==> src/rtl/fft_pkg.sv <==
// Shared types and address helpers for the radix-2 DIT FFT sequencer.
// Latency: n/a (pure functions and types).
// Backpressure: n/a.
package fft_pkg;

  // Widest transform the helper functions can describe (log2 N).
  localparam int MAXW = 16;

  typedef enum logic [2:0] {
    IDLE   = 3'd0,
    LOAD   = 3'd1,
    CALC   = 3'd2,
    DRAIN  = 3'd3,
    OUTPUT = 3'd4
  } fft_state_t;

  typedef struct packed {
    logic [MAXW-1:0] a;
    logic [MAXW-1:0] b;
    logic [MAXW-1:0] tw;
  } bfly_t;

  // Reverse the low 'width' bits of value; bits above 'width' must be zero.
  function automatic logic [MAXW-1:0] bitrev(input logic [MAXW-1:0] value, input int width);
    logic [MAXW-1:0] v;
    logic [MAXW-1:0] r;
    v = value;
    r = '0;
    for (int k = 0; k < MAXW; k++) begin
      r = {r[MAXW-2:0], v[0]};
      v = v >> 1;
    end
    return r >> (MAXW - width);
  endfunction

  // Operand pair and twiddle index of butterfly j in stage s. The transform
  // size is passed in so the twiddle index can be scaled to the table size.
  function automatic bfly_t bfly_addr(input int s, input logic [MAXW-1:0] j, input int width);
    logic [MAXW-1:0] half;
    logic [MAXW-1:0] pos;
    bfly_t r;
    half = MAXW'(1) << s;
    pos  = j & (half - MAXW'(1));
    r.a  = ((j >> s) << (s + 1)) | pos;
    r.b  = r.a | half;
    r.tw = pos << (width - 1 - s);
    return r;
  endfunction

endpackage

==> src/rtl/fft_delay_line.sv <==
// Fixed-depth shift register carrying butterfly issue info to writeback.
// Latency: exactly DEPTH cycles, shifts every cycle.
// Backpressure: none; it never stalls.
module fft_delay_line #(
  parameter int DEPTH = 4,
  parameter int DW    = 8
) (
  input  logic          clk,
  input  logic          rst,
  input  logic [DW-1:0] din,
  output logic [DW-1:0] dout
);

  logic [DEPTH*DW-1:0] sr;

  generate
    if (DEPTH == 1) begin : g_one
      // Single-stage delay.
      always_ff @(posedge clk or negedge rst) begin
        if (!rst) sr <= '0;
        else      sr <= din;
      end
    end else begin : g_many
      // Shift toward the top; oldest entry sits in the top DW bits.
      always_ff @(posedge clk or negedge rst) begin
        if (!rst) sr <= '0;
        else      sr <= {sr[(DEPTH-1)*DW-1:0], din};
      end
    end
  endgenerate

  assign dout = sr[DEPTH*DW-1 -: DW];

endmodule

==> src/rtl/fft_sequencer.sv <==
// Control for an in-place radix-2 DIT FFT: bit-reversed load, WIDTH stages, stream out.
// Latency: WIDTH*(N/2+BFLY_LAT) compute cycles; outputs registered (wr_en = in_valid & in_ready).
// Backpressure: in_valid gaps stall LOAD; out_ready=0 holds out_valid/rd_addr in OUTPUT.
module fft_sequencer
  import fft_pkg::*;
#(
  parameter int WIDTH    = 8,
  parameter int BFLY_LAT = 4
) (
  input  logic             clk,
  input  logic             rst,
  input  logic             start,
  output logic             busy,
  output logic             done,
  input  logic             in_valid,
  output logic             in_ready,
  output logic             wr_en,
  output logic [WIDTH-1:0] wr_addr,
  output logic             bf_issue,
  output logic [WIDTH-1:0] bf_addr_a,
  output logic [WIDTH-1:0] bf_addr_b,
  output logic [WIDTH-2:0] tw_idx,
  output logic             bf_wb,
  output logic [WIDTH-1:0] wb_addr_a,
  output logic [WIDTH-1:0] wb_addr_b,
  output logic [WIDTH-1:0] rd_addr,
  output logic             out_valid,
  input  logic             out_ready,
  output logic             out_last
);

  localparam int N   = 1 << WIDTH;
  localparam int TW  = WIDTH - 1;
  localparam int SW  = $clog2(WIDTH);
  localparam int DCW = (BFLY_LAT > 1) ? $clog2(BFLY_LAT) : 1;
  localparam int WBW = 2 * WIDTH + 1;

  localparam logic [WIDTH-1:0] IDX_LAST = WIDTH'(N - 1);
  localparam logic [WIDTH-1:0] J_LAST   = WIDTH'(N / 2 - 1);
  localparam logic [SW-1:0]    S_LAST   = SW'(WIDTH - 1);
  localparam logic [DCW-1:0]   D_LAST   = DCW'(BFLY_LAT - 1);

  fft_state_t       state, state_nxt;
  // idx is the load beat in LOAD, butterfly j in CALC, read address in OUTPUT.
  logic [WIDTH-1:0] idx, idx_nxt;
  logic [SW-1:0]    stg, stg_nxt;
  logic [DCW-1:0]   dcnt, dcnt_nxt;
  logic             ov_nxt;
  logic             last_hs;

  logic             busy_d, done_d, in_ready_d, bf_issue_d, out_last_d;
  logic [WIDTH-1:0] wr_addr_d, bf_addr_a_d, bf_addr_b_d, rd_addr_d;
  logic [TW-1:0]    tw_idx_d;

  bfly_t            ba_nxt;
  logic [WBW-1:0]   wb_bus;

  assign ba_nxt = bfly_addr(int'(stg_nxt), MAXW'(idx_nxt), WIDTH);

  // The write strobe is the load handshake itself; in_ready is a flop, so the
  // only combinational path is from the in_valid input.
  assign wr_en = in_valid & in_ready;

  // State and counter registers.
  always_ff @(posedge clk or negedge rst) begin
    if (!rst) begin
      state <= IDLE;
      idx   <= '0;
      stg   <= '0;
      dcnt  <= '0;
    end else begin
      state <= state_nxt;
      idx   <= idx_nxt;
      stg   <= stg_nxt;
      dcnt  <= dcnt_nxt;
    end
  end

  // Next-state and counter sequencing.
  always_comb begin
    state_nxt = state;
    idx_nxt   = idx;
    stg_nxt   = stg;
    dcnt_nxt  = dcnt;
    ov_nxt    = out_valid;
    last_hs   = 1'b0;
    case (state)
      IDLE: begin
        if (start) begin
          state_nxt = LOAD;
          idx_nxt   = '0;
          stg_nxt   = '0;
          dcnt_nxt  = '0;
        end
      end
      LOAD: begin
        if (in_valid && in_ready) begin
          idx_nxt = idx + WIDTH'(1);
          if (idx == IDX_LAST) begin
            state_nxt = CALC;
            idx_nxt   = '0;
          end
        end
      end
      CALC: begin
        if (idx == J_LAST) begin
          state_nxt = DRAIN;
          idx_nxt   = '0;
          dcnt_nxt  = '0;
        end else begin
          idx_nxt = idx + WIDTH'(1);
        end
      end
      DRAIN: begin
        // Wait out the butterfly pipeline so the next stage reads settled data.
        if (dcnt == D_LAST) begin
          dcnt_nxt = '0;
          if (stg == S_LAST) begin
            state_nxt = OUTPUT;
            idx_nxt   = '0;
            ov_nxt    = 1'b0;
          end else begin
            state_nxt = CALC;
            stg_nxt   = stg + SW'(1);
          end
        end else begin
          dcnt_nxt = dcnt + DCW'(1);
        end
      end
      OUTPUT: begin
        // Address first, valid one cycle later to cover the synchronous read.
        if (out_valid) begin
          if (out_ready) begin
            ov_nxt = 1'b0;
            if (idx == IDX_LAST) begin
              state_nxt = IDLE;
              idx_nxt   = '0;
              last_hs   = 1'b1;
            end else begin
              idx_nxt = idx + WIDTH'(1);
            end
          end
        end else begin
          ov_nxt = 1'b1;
        end
      end
      default: begin
        state_nxt = IDLE;
        idx_nxt   = '0;
        stg_nxt   = '0;
        dcnt_nxt  = '0;
        ov_nxt    = 1'b0;
      end
    endcase
  end

  // Output values decoded from the next state, registered below.
  always_comb begin
    busy_d      = (state_nxt != IDLE);
    done_d      = last_hs;
    in_ready_d  = (state_nxt == LOAD);
    wr_addr_d   = '0;
    bf_issue_d  = (state_nxt == CALC);
    bf_addr_a_d = '0;
    bf_addr_b_d = '0;
    tw_idx_d    = '0;
    rd_addr_d   = '0;
    out_last_d  = 1'b0;
    if (state_nxt == LOAD) begin
      wr_addr_d = WIDTH'(bitrev(MAXW'(idx_nxt), WIDTH));
    end
    if (state_nxt == CALC) begin
      bf_addr_a_d = WIDTH'(ba_nxt.a);
      bf_addr_b_d = WIDTH'(ba_nxt.b);
      tw_idx_d    = TW'(ba_nxt.tw);
    end
    if (state_nxt == OUTPUT) begin
      rd_addr_d  = idx_nxt;
      out_last_d = ov_nxt && (idx_nxt == IDX_LAST);
    end
  end

  // Output registers.
  always_ff @(posedge clk or negedge rst) begin
    if (!rst) begin
      busy      <= 1'b0;
      done      <= 1'b0;
      in_ready  <= 1'b0;
      wr_addr   <= '0;
      bf_issue  <= 1'b0;
      bf_addr_a <= '0;
      bf_addr_b <= '0;
      tw_idx    <= '0;
      rd_addr   <= '0;
      out_valid <= 1'b0;
      out_last  <= 1'b0;
    end else begin
      busy      <= busy_d;
      done      <= done_d;
      in_ready  <= in_ready_d;
      wr_addr   <= wr_addr_d;
      bf_issue  <= bf_issue_d;
      bf_addr_a <= bf_addr_a_d;
      bf_addr_b <= bf_addr_b_d;
      tw_idx    <= tw_idx_d;
      rd_addr   <= rd_addr_d;
      out_valid <= ov_nxt;
      out_last  <= out_last_d;
    end
  end

  fft_delay_line #(
    .DEPTH (BFLY_LAT),
    .DW    (WBW)
  ) u_wb_delay (
    .clk  (clk),
    .rst  (rst),
    .din  ({bf_issue, bf_addr_a, bf_addr_b}),
    .dout (wb_bus)
  );

  assign {bf_wb, wb_addr_a, wb_addr_b} = wb_bus;

endmodule

==> config.mk <==
export PLATFORM = asap7
export DESIGN_NAME = fft_sequencer
export DESIGN_NICKNAME = d
export VERILOG_FILES = /design/src/rtl/fft_pkg.sv /design/src/rtl/fft_delay_line.sv /design/src/rtl/fft_sequencer.sv
export SDC_FILE = /design/constraint.sdc
export NUM_CORES = 1
export LEC_CHECK = 0
export BUFFER_PORTS_ARGS = -buffer_cell BUFx3_ASAP7_75t_R
export CAP_MARGIN = 20
export CORE_MARGIN = 3
export CORE_UTILIZATION = 55
export CORNER = BC
export CTS_BUF_LIST = BUFx8_ASAP7_75t_R
export CTS_CLUSTER_SIZE = 10
export DETAILED_ROUTE_END_ITERATION = 6
export PLACE_DENSITY_LB_ADDON = 0.25
export SLEW_MARGIN = 20
export SYNTH_ARGS = -nofsm -noshare
export SYNTH_HDL_FRONTEND = slang
export SYNTH_SLANG_ARGS = --single-unit
==> constraint.sdc <==
# times in ps, capacitances in fF
create_clock -name clk -period 270 [get_ports clk]
set_input_delay 27 -clock clk [delete_from_list [all_inputs] [get_ports clk]]
set_output_delay 27 -clock clk [all_outputs]
set_load 5 [all_outputs]
Word level (Yosys, flattened, before mapping):

Cells that the tools add are included.

* add/sub/neg operators: 6
* equal/unequal tests: 14
* shift-type cells: 4
* mux-type cells: 42
* bitwise operators: 5
* reductions and logical operators: 8

Operators by type and width (count)
* $mux 8: 12
* $pmux 8 s5: 1
* $mux 3: 12
* $shl 16x32->7: 1
* $and 8x16->16: 1
* $eq 8x8->1 const B: 2
* $or 8x8->8: 2
* $shl 1x3->16 const A: 1
* $shl 16x4->8: 1
* $shr 8x3->16: 1
* $sub 16x1->16 const B: 1
* $pmux 3 s5: 1
* $eq 3x2->1 const B: 3
* $eq 3x3->1 const B: 3
* $mux 1: 9
* $pmux 3 s3: 1
* $add 8x1->8 const B: 1
* $eq 8x7->1 const B: 1
* $pmux 2 s4: 1
* $mux 7: 1
* $eq 3x1->1 const B: 2
* $mux 2: 3
* $reduce_or 3->1: 2
* $add 3x1->4 const B: 1
* other kinds (13): 15

* register bits after elaboration: 129
* input port bits: 5
* output and inout bits: 63
* logic and storage cells: 95

Longest topological paths before layout:

Gate-level depths: netlist (run 1).

* depth after elaboration: 10
* gate-level depth with buffers: 12
* mapped depth without buffers: 10

By module:

From an unflattened synthesis (run 1), not the netlist that was laid out.

* cells, all modules: 593
* area total of the unflattened synthesis: 90.440 um2

Modules (own cells, without submodules)
* fft_sequencer: instances 1, cells each 439, area each 58.422 um2, sequential area each 23.124 um2
* fft_delay_line: instances 1, cells each 154, area each 32.018 um2, sequential area each 25.777 um2

Worst setup path before layout (run 1):

No wires, ideal clock.

* path type: flip-flop to flip-flop
* start: register state[2]
* end: register bf_addr_a[6]
* setup time: 5.2 ps
* data arrival time: 291.3 ps
* required time: 264.8 ps
* path slack: -26.5 ps
* cell stages (with the launch flop): 13
* path buffers: 3
* clock period less this slack: 296.5 ps
* cell sequence: DFFASRHQNx1 > BUFx2 > BUFx2 > AND4x1 > OAI22x1 > INVx2 > AND3x1 > BUFx2 > AOI22x1 > OA211x2 > OA31x2 > OA22x2 > OA21x2

* longest elaborated chain between the ends: 8
* elaborated cells between the ends (all ways): 26
* classes of those cells: 2 x add/sub; 5 x eq/ne; 3 x shift; 12 x mux; 2 x bitwise; 2 x reduce/logical

Ends and longest elaborated chain
* start, declared: line fft_sequencer.sv:43 `fft_state_t state, state_nxt;`
* start signal, assigned: line fft_sequencer.sv:72 `state <= state_nxt;`
* $eq 3x3->1, or another cell as far along: line fft_sequencer.sv:87 `case (state)`
* $reduce_or 3->1 (no line)
* $pmux 3 s3: line fft_sequencer.sv:87
* $shl 1x3->16: line fft_pkg.sv:42 `half = MAXW'(1) << s;`
* $sub 16x1->16: line fft_pkg.sv:43 `pos = j & (half - MAXW'(1));`
* $and 8x16->16: line fft_pkg.sv:43
* $or 8x8->8: line fft_pkg.sv:44 `r.a = ((j >> s) << (s + 1)) | pos;`
* $mux 8 (*): line fft_sequencer.sv:172 `if (state_nxt == CALC) begin`
* named net bf_addr_a_d[6]: line fft_sequencer.sv:52 `logic [WIDTH-1:0] wr_addr_d, bf_addr_a_d, bf_addr_b_d, rd_addr_d;`
* end signal, assigned: line fft_sequencer.sv:203 `bf_addr_a <= bf_addr_a_d;`
* end, declared: line fft_sequencer.sv:20 `output logic [WIDTH-1:0] bf_addr_a,`

Mark *: on every way through the listed nets, which the timed path passes. The rest lies on a longest branch.
A chain may end at the register's enable or synchronous reset.

Worst setup path after layout (run 1):

* start: register idx[3]
* end: register bf_addr_a[3]

* longest elaborated chain between the ends: 9
* elaborated cells between the ends (all ways): 25
* classes of those cells: 1 x add/sub; 3 x eq/ne; 2 x shift; 17 x mux; 2 x bitwise

Ends and longest elaborated chain
* start, declared: line fft_sequencer.sv:45 `logic [WIDTH-1:0] idx, idx_nxt;`
* start signal, assigned: line fft_sequencer.sv:73 `idx <= idx_nxt;`
* $add 8x1->8 / $eq 8x8->1 (equally long branches)
* $mux 8: line fft_sequencer.sv:99, fft_sequencer.sv:135
* $mux 8: line fft_sequencer.sv:133 `if (out_ready) begin`
* $mux 8: line fft_sequencer.sv:132 `if (out_valid) begin`
* $pmux 8 s5: line fft_sequencer.sv:87
* $shr 8x3->16: line fft_pkg.sv:44
* $shl 16x4->8: line fft_pkg.sv:44
* $or 8x8->8: line fft_pkg.sv:44
* $mux 8 (*): line fft_sequencer.sv:172
* named net bf_addr_a_d[3]: line fft_sequencer.sv:52

Marked as above.

==> results of run 1 <==
## area by class of cell
cell class | instances | area (µm²) | area share
Clock buffer | 19 | 3.32 | 0.0302
Timing Repair Buffer | 174 | 16.0 | 0.146
Tap cell | 88 | 2.57 | 0.0233
Multi-Input combinational cell | 244 | 26.0 | 0.237
Clock inverter | 12 | 1.21 | 0.0110
Inverter | 142 | 6.31 | 0.0574
Sequential cell | 129 | 48.9 | 0.445
Tie cell | 129 | 5.64 | 0.0513
## cells in the mapped netlist
library cell  instances  area share
AND2x2               22       0.023
AND3x1               26       0.027
AND4x1                5      0.0061
AND4x2                1      0.0014
AND5x1                2      0.0028
AO21x1               28       0.029
AO21x2                2      0.0024
AO221x1               5      0.0087
AO22x1                1      0.0016
AO31x2                1      0.0028
AO32x1               11       0.015
AOI211x1              1      0.0021
AOI21x1               1      0.0014
AOI221x1              2      0.0049
AOI22x1               2      0.0035
BUFx2                32       0.028
BUFx3                 6      0.0062
BUFx4f                1      0.0014
BUFx6f                3      0.0052
DFFASRHQNx1         129        0.58
INVx1               138       0.072
INVx2                 4      0.0028
NAND2x1              19       0.020
NAND3x1               1      0.0019
NOR2x1               15       0.016
NOR3x1                1      0.0019
OA211x2              17       0.024
OA21x2               25       0.030
OA22x2                2      0.0035
OA31x2                2      0.0052
OAI21x1               6      0.0083
OAI22x1               9       0.016
OR2x2                 8      0.0083
OR3x1                10       0.010
OR3x2                 1      0.0012
OR3x4                 2      0.0031
OR4x1                 5      0.0061
OR4x2                 2      0.0028
OR5x1                 4      0.0055
TIEHIx1               1     0.00052
XNOR2x2               4      0.0076
## layer usage
layer  share of wire  wire (µm)  GRT usage
M6           0.00058          1          0
M7                 0          0          0
M3              0.55        947      0.138
M4             0.099        171     0.0242
M5             0.025         43     0.0159
M2              0.33        563      0.121
## state kept, by name (all words and copies together), names as in the netlist, 2 cells and up
signal and flops:
wr_addr 8, stg 3, u_wb_delay.sr 68, dcnt 2
rd_addr 8, bf_addr_b 8, tw_idx 7, state 3
idx 8, bf_addr_a 8
## power by group through the flow
stage / clock network [mW] / registers, mW / logic [mW]
after floorplan: 0 / 0.513 / 0.0177
after global placement: 0 / 0.513 / 0.0355
after detailed placement: 0 / 0.513 / 0.0359
after CTS: 0.638 / 0.502 / 0.0366
after global routing: 0.664 / 0.501 / 0.0410
final: 0.633 / 0.502 / 0.0375
## per-stage QoR
stage                     setup WS, ps  hold slack, ps  std cells
after floorplan                  -14.4            10.1        685
after global placement           -6.35            30.8        890
final                            -14.6            2.37        937
after global routing             -19.3            2.85        937
after CTS                        -10.3            3.61        930
after detailed placement         -11.9            31.1        890
## logic make-up after synthesis
family	count (synthesis)	share of synthesized area
other	1	0.000520
flip-flops	129	0.582
AND/OR/NAND/NOR	124	0.137
buffers and inverters	184	0.115
XOR/XNOR	4	0.00763
AO/OA/AOI/OAI	115	0.158
## what timing repair did
| item | in CTS | in global routing |
|---|---|---|
| pin swaps | 6 | 8 |
| endpoints found under the hold margin | 34 | 0 |
| setup buffers | 7 | 6 |
| cloned | 0 | 1 |
| hold buffers | 2 | 0 |
| gates resized for setup | 9 | 7 |
| setup endpoints to repair | 15 | 18 |
## placed cells by master, fill, tap and decap left out, types with 6 or more instances in the layout
cell type	n
TIEHIx1	129
INVx1	138
AO32x1	11
OAI22x1	9
OA211x2	17
OAI21x1	6
OR3x1	10
AND2x2	21
BUFx8	19
AO21x1	25
NOR2x1	14
BUFx3	157
NAND2x1	17
AND3x1	23
OR2x2	8
BUFx6f	13
OA21x2	25
DFFASRHQNx1	129
## how the worst max path moves through the flow
| stage | slack (ps) | depth (start not counted) | startpoint | end |
|---|---|---|---|---|
| 2_1_floorplan | -14 | 10 | idx[1] | bf_addr_a[6] |
| 3_3_place_gp | -6 | 8 | idx[3] | bf_addr_a[3] |
| 3_5_place_dp | -12 | 8 | idx[3] | bf_addr_a[3] |
| 4_1_cts | -10 | 9 | idx[1] | bf_addr_a[3] |
| 5_1_grt | -19 | 11 | state[2] | bf_addr_b[6] |
| 6_report | -15 | 9 | idx[3] | bf_addr_a[3] |
==> impl_metrics.ini, run 1 <==
[worst_setup_path]
worstReg2RegStart = idx[3]
r2r.worst_path.cells = 9
path_max_fanout = 5
r2r_end = bf_addr_a[3]
crit_path_end_kind = register
cp_slowest_cell = OR5x1
arrival_ps = 326
path_class = register to register
timing.critical_path.cells = OR5x1 > OR4x1 > AO32x1 > OR5x1 > AO21x1 > AO221x1 > AND3x1 > AO21x1 > AO32x1
required_ps = 311
slowest_delay_ps = 47
crit_family = simple AND/OR/NAND/NOR gates
startpoint_type = register
reg2reg_setup_slack_ps = -15
cp.buffers_inverters = 0

[power_and_ir_drop]
combPwrFrac = 0.032
clkPwrFrac = 0.540
power_density_mw_per_mm2 = 10700
pwr-share-seq = 0.428
p_switching_mw = 0.325
internal_power_mw = 0.848
sw_frac_of_total = 0.277
power.total_mw = 1.17
ir_worst_vdd_mv = 4.27
p_leak_nw = 69.7

[placed_design]
place_congestion = 0.593
port_buffers = 67
dp_hpwl_um = 1330
placed_area_um2 = 104

[clock_network]
cts_max_level = 4
cts_buffer_depth = 2
clkTransAtPathRegs_ps = 12
insertion_delay_ps = 49
cts_sinks = 129
cts-root-buf = BUFx8
cts_made_buffers = 17
cts_tree = built

[cells_and_area]
fill_cells = 719
post-route-util = 0.752
area_growth_pct = 30.9
drive_above_1_share = 0.365
final_nets = 842
final_cell_area_um2 = 110
antenna_cells = 0

[global_route]
grt_max_degree = 50
grt_overflow_total = 0
grt_pass1_vias = 5487
grt_use_total = 0.0620
grt_pass1_wl_um = 2700

[timing]
fmax_ghz = 3.51
skew_ps = 4.76
timing.final.crit_period_ps = 285
slew_viol_final = 0
hold_viol = 0
slew_headroom = 0.660
setup_violations = 14
rsz0062_at_grt = yes
setup_slack_ps = -14.6
setup-tns-final_ps = -103
tightest_slew_ps = 109
period_share = 1.05

[floorplanning]
design.die.area_um2 = 337
core_area_um2 = 146
start_util = 0.575
die_y_um = 18.4
rows = 44
die_w_um = 18.4
boundaryPins = 68

[worst_hold_path]
hp-class = input port to asynchronous set/reset pin

[drt]
ant_nets = 0
drc = 0
wl_um = 1730
avgRoutedWirePerCell_um = 1.84
drt_iter0_drc = 204
via_per_inst = 6.29
dr.pass1.iters = 4
vias = 5897

[run_status]
violations = negative setup slack
status = finished, violations left

[yosys]
synth_seq_cells = 129
avgSynthCellArea_um2 = 0.151
synthCells = 557
ys_seq_area_frac = 0.582
synth_warnings = 1
yosys.cell_types.count = 41
syn_area_um2 = 84.1

[run]
drv_cap = 0
Power figures use the tool's default switching activity.
==> run 2, diff against run 1 <==
--- a/config.mk
+++ b/config.mk
@@ -13,8 +13,11 @@
 export CTS_BUF_LIST = BUFx8_ASAP7_75t_R
 export CTS_CLUSTER_SIZE = 10
 export DETAILED_ROUTE_END_ITERATION = 6
+export GPL_ROUTABILITY_DRIVEN = 0
 export PLACE_DENSITY_LB_ADDON = 0.25
 export SLEW_MARGIN = 20
 export SYNTH_ARGS = -nofsm -noshare
 export SYNTH_HDL_FRONTEND = slang
+export SYNTH_HIERARCHICAL = 1
+export SYNTH_MINIMUM_KEEP_SIZE = 0
 export SYNTH_SLANG_ARGS = --single-unit
==> run 2 against run 1 <==
Effect of this change: the run ends with negative hold slack, negative setup slack unresolved; fmax down 8.3%; core utilization down 0.095 points; via count up 9.6%; clock power down 1%; worst hold slack worse by 15 ps; design area up 8.5%; cell count up 5.9%; first-iteration DRC count down 6.4%; sequential cell count unchanged; critical path type unchanged; largest power group unchanged.
==> impl_metrics.ini, run 2 <==
[worst_setup_path]
path_max_fanout = 6
required_ps = 312
reg2reg_setup_slack_ps = -41
r2r_end = bf_addr_a[4]
worstReg2RegStart = idx[3]
r2r.worst_path.cells = 9
path_class = register to register
arrival_ps = 353
startpoint_type = register
crit_path_end_kind = register

[yosys]
synth_common_cells = DFFASRHQNx1, INVx1, INVx3, BUFx2, AO21x1
ys_seq_area_frac = 0.541
synthCells = 593
yosys-top-cells-area = DFFASRHQNx1, INVx3, BUFx2
async_reset_ff_frac = 1.00
yosys.cell_types.count = 39
synth_seq_cells = 129
synth_warnings = 33
avgSynthCellArea_um2 = 0.153
synth_top_area_frac = 0.541
syn_area_um2 = 90.4
synth_top_flop_cell = DFFASRHQNx1
yosysMostFrequentCell = DFFASRHQNx1
yosys.area.top_type = DFFASRHQNx1

[timing]
setup_violations = 23
whs_ps = -12.1
rsz0062_at_grt = yes
setup_slack_ps = -40.5
tightest_slew_ps = 186
timing.final.crit_period_ps = 311
skew_ps = 5.29
slew_viol_final = 0
slew_headroom = 0.419
hold_viol = 12
setup-tns-final_ps = -581
fmax_ghz = 3.22
period_share = 1.15

[drt]
via_per_inst = 6.52
drt-m2-wl_um = 612
wl_m3_um = 1010
ant_nets = 0
dr.pass1.iters = 4
drt_iter0_drc = 191
vias = 6466
wl_um = 1930
avgRoutedWirePerCell_um = 1.95
drc = 0
wl_m4_um = 262

[placed_design]
dp_hpwl_um = 1470
port_buffers = 67
placed_area_um2 = 111
post-place-ws_ps = -37.6
dp.cells = 939

[floorplanning]
start_util = 0.569
rows = 46
boundaryPins = 68
die_w_um = 18.8
design.die.area_um2 = 354
core_area_um2 = 159
die_y_um = 18.8

[clock_network]
cts_max_level = 4
insertion_delay_ps = 50
cts_tree = built
clkTransAtPathRegs_ps = 13
cts_made_buffers = 17
cts_buffer_depth = 2
cts-root-buf = BUFx8
cts_sinks = 129

[cells_and_area]
antenna_cells = 0
final_common_cell = BUFx3
final_nets = 892
drive_above_1_share = 0.444
area_growth_pct = 32.0
final_cell_area_um2 = 119
largest_reg_flops = 68
instances_no_fill = 992
post-route-util = 0.751
largest_register = u_wb_delay/sr
layout_common_cells = BUFx3, DFFASRHQNx1, TIEHIx1

[power_and_ir_drop]
ir_worst_vdd_mv = 4.69
p_leak_nw = 69.9
power_density_mw_per_mm2 = 12600
power.total_mw = 1.50

[global_route]
grt_pass1_wl_um = 3040
grt_max_degree = 64
grt_use_total = 0.0661
grt_pass1_vias = 5971
grt_overflow_total = 0

[run_status]
status = finished, violations left
violations = negative hold slack, negative setup slack

[run]
drv_cap = 0

[worst_hold_path]
hp-class = input port to asynchronous set/reset pin
==> run 2: what timing repair did <==
item / 4_1_cts / 5_1_grt
gates cloned: 0 / 1
setup buffers: 10 / 12
resized for setup: 21 / 19
pin swaps: 18 / 21
hold buffers: 0 / 0
endpoints found under the hold margin: 0 / 0
endpoints found under the setup margin: 23 / 24
==> run 2: cell families (layout without fill, tap and decap cells) <==
| group | after synthesis | in the layout | share of synthesized area |
|---|---|---|---|
| other | 2 | 129 | 0.000967 |
| AO/OA/AOI/OAI | 127 | 127 | 0.176 |
| buffers and inverters | 192 | 372 | 0.133 |
| XOR/XNOR | 5 | 5 | 0.00887 |
| AND/OR/NAND/NOR | 138 | 138 | 0.140 |
| flip-flops | 129 | 129 | 0.541 |
==> run 2: layout make-up <==
class                   instances  area, µm²
flip-flops and latches        129       48.9
fillers                       726       39.6
multi-input cells             270       30.5
repair buffers                199       18.8
inverters                     141       8.27
tie cells                     129       5.64
clock buffers                  18       3.15
well taps                      92       2.68
clock inverters                14       1.49
==> run 2: report_power, final <==
part | internal, mW | total [mW] | switching (mW)
clock | 0.326 | 0.624 | 0.297
combinational | 0.180 | 0.410 | 0.230
sequential | 0.453 | 0.465 | 0.0124
==> run 2: routing by layer <==
| metal | track usage | part of all wire | up-vias |
|---|---|---|---|
| M5 | 0.0174 | 0.026 | 0 |
| M7 | 0 | 0 | - |
| M3 | 0.138 | 0.52 | 498 |
| M1 | - | - | 2371 |
| M4 | 0.0265 | 0.14 | 71 |
| M2 | 0.138 | 0.32 | 3526 |
| M6 | 0 | 0 | 0 |
==> run 2: how the worst max path moves through the flow <==
stage	end	start
6_report	bf_addr_a[4]	idx[3]
5_1_grt	bf_addr_a[4]	idx[2]
4_1_cts	bf_addr_b[6]	idx[3]
3_5_place_dp	bf_addr_a[4]	stg[2]
3_3_place_gp	bf_addr_a[4]	stg[2]
2_1_floorplan	bf_addr_a[3]	idx[3]
==> run 2: worst max-delay path, stage by stage, from the launching register on <==
cell and delay, ps:
DFFASRHQNx1 45, OR5x2 48, OR4x1 27, AO32x1 25, OR4x1 34, OR2x2 21, OA211x2 25, OR4x1 32
AO21x1 22, AO32x1 21
==> run 3, diff against run 2 <==
--- a/config.mk
+++ b/config.mk
@@ -15,6 +15,7 @@
 export DETAILED_ROUTE_END_ITERATION = 6
 export GPL_ROUTABILITY_DRIVEN = 0
 export PLACE_DENSITY_LB_ADDON = 0.25
+export REMOVE_ABC_BUFFERS = 1
 export SLEW_MARGIN = 20
 export SYNTH_ARGS = -nofsm -noshare
 export SYNTH_HDL_FRONTEND = slang
==> run 3 against run 2 <==
Effect of this change: the flow still finishes with violations (negative hold slack, negative setup slack); critical path type unchanged; global-route usage shrank 0.060 points; largest power group unchanged; wire length up 0.10%; total power is 2.9% higher; critical endpoint unchanged; worst hold slack gained 12 ps.
==> impl_metrics.ini, run 3 (synthesized netlist as in run 2, its figures left out) <==
[worst_setup_path]
cp-startpoint = idx[3]
path_max_fanout = 5
critPathCapture = bf_addr_a[4]
arrival_ps = 357
reg2reg_setup_slack_ps = -43
cp_slowest_cell = OR5x1
slowest_delay_ps = 48
worstReg2RegStart = idx[3]
path_class = register to register
crit_family = simple AND/OR/NAND/NOR gates
timing.critical_path.cells = OR5x1 > OR4x1 > AO32x1 > OR4x1 > OR2x2 > OA211x2 > OR4x1 > AO21x1 > AO32x1
startpoint_type = register
r2r.worst_path.cells = 9
cp.buffers_inverters = 0
r2r_end = bf_addr_a[4]
crit_path_end_kind = register
path_common_cell = OR4x1
crit_cells = 9
required_ps = 314

[drt]
avgRoutedWirePerCell_um = 1.94
via_per_inst = 6.47
dr.pass1.iters = 4
drt_iter0_drc = 202
vias = 6453
drc = 0
ant_nets = 0
wl_um = 1940

[clock_network]
clkTransAtPathRegs_ps = 13
cts_sinks = 129
cts_made_buffers = 17
cts_buffer_depth = 2
cts_tree = built
cts-root-buf = BUFx8
cts_max_level = 4
insertion_delay_ps = 50

[run_status]
status = finished, violations left
violations = negative hold slack, negative setup slack

[timing]
tightest_slew_ps = 154
rsz0062_at_grt = yes
slew_viol_final = 0
slew_headroom = 0.519
setup_slack_ps = -42.7
hold_viol = 2
whs_ps = -0.509
setup_violations = 20
fmax_ghz = 3.20
skew_ps = 5.36
period_share = 1.16
timing.final.crit_period_ps = 313

[run]
drv_cap = 0

[placed_design]
dp_hpwl_um = 1480
port_buffers = 67
dp.cells = 943

[cells_and_area]
area_growth_pct = 32.9
instances_no_fill = 997
final_nets = 897
drive_above_1_share = 0.439
largest_reg_flops = 68
antenna_cells = 0
final_common_cell = BUFx3
largest_register = u_wb_delay/sr
layout_common_cells = BUFx3, DFFASRHQNx1, TIEHIx1

[power_and_ir_drop]
power.total_mw = 1.54
power_density_mw_per_mm2 = 12800
p_leak_nw = 70.3
ir_worst_vdd_mv = 5.00

[floorplanning]
die_w_um = 18.8
rows = 46
design.die.area_um2 = 354
boundaryPins = 68
die_y_um = 18.8
start_util = 0.569
core_area_um2 = 159

[global_route]
grt_pass1_wl_um = 3040
grt_overflow_total = 0
grt_pass1_vias = 5981
grt_use_total = 0.0655
grt_max_degree = 54

[worst_hold_path]
hp-class = input port to asynchronous set/reset pin
-- run 3: per-layer routing --
| layer | vias to the layer above | track usage | routed length (µm) |
|---|---|---|---|
| M1 | 2382 | - | - |
| M2 | 3480 | 0.135 | 624 |
| M3 | 514 | 0.144 | 1040 |
| M4 | 75 | 0.0217 | 223 |
| M5 | 2 | 0.0151 | 46 |
| M6 | 0 | 0 | 0 |
| M7 | - | 0 | 0 |
-- run 3: through the flow --
stage	instance area, µm²	hold WS (ps)	util	setup TNS (ps)	setup slack, ps
5_1_grt	120	3.74	0.756	-564	-44.6
3_5_place_dp	112	33.4	0.703	-463	-38.9
4_1_cts	119	8.69	0.748	-427	-38.8
3_3_place_gp	112	33.1	0.703	-385	-33.0
2_1_floorplan	92.1	10.1	-	-2288	-131
6_report	120	-0.509	0.756	-497	-42.7
-- run 3: cell type report --
| type | instances | area, µm² |
|---|---|---|
| flip-flops and latches | 129 | 48.9 |
| fillers | 732 | 38.8 |
| multi-input cells | 270 | 30.0 |
| repair buffers | 204 | 19.7 |
| inverters | 141 | 8.24 |
| tie cells | 129 | 5.64 |
| clock buffers | 18 | 3.15 |
| well taps | 92 | 2.68 |
| clock inverters | 14 | 1.90 |
-- run 3: worst min path at each step --
stage,start,endpoint,depth (start not counted)
3_5_place_dp,bf_addr_b[5],u_wb_delay/sr[5],1
2_1_floorplan,rst,bf_addr_a[0],0
5_1_grt,rst,u_wb_delay/sr[52],2
6_report,rst,u_wb_delay/sr[52],2
4_1_cts,rst,u_wb_delay/sr[67],2
3_3_place_gp,bf_addr_b[5],u_wb_delay/sr[5],1
-- run 3: what timing repair did --
action,in CTS,in global routing
gates resized for setup,23,9
cloned,0,0
endpoints found under the setup margin,21,22
hold buffers,1,0
setup buffers,12,9
pin swaps,37,17
endpoints found under the hold margin,7,0
-- run 3: power breakdown --
group	internal (mW)	switching [mW]	leakage [nW]
clock	0.334	0.314	3.71
combinational	0.196	0.235	53.6
sequential	0.453	0.0107	13.1
total	0.982	0.560	70.3
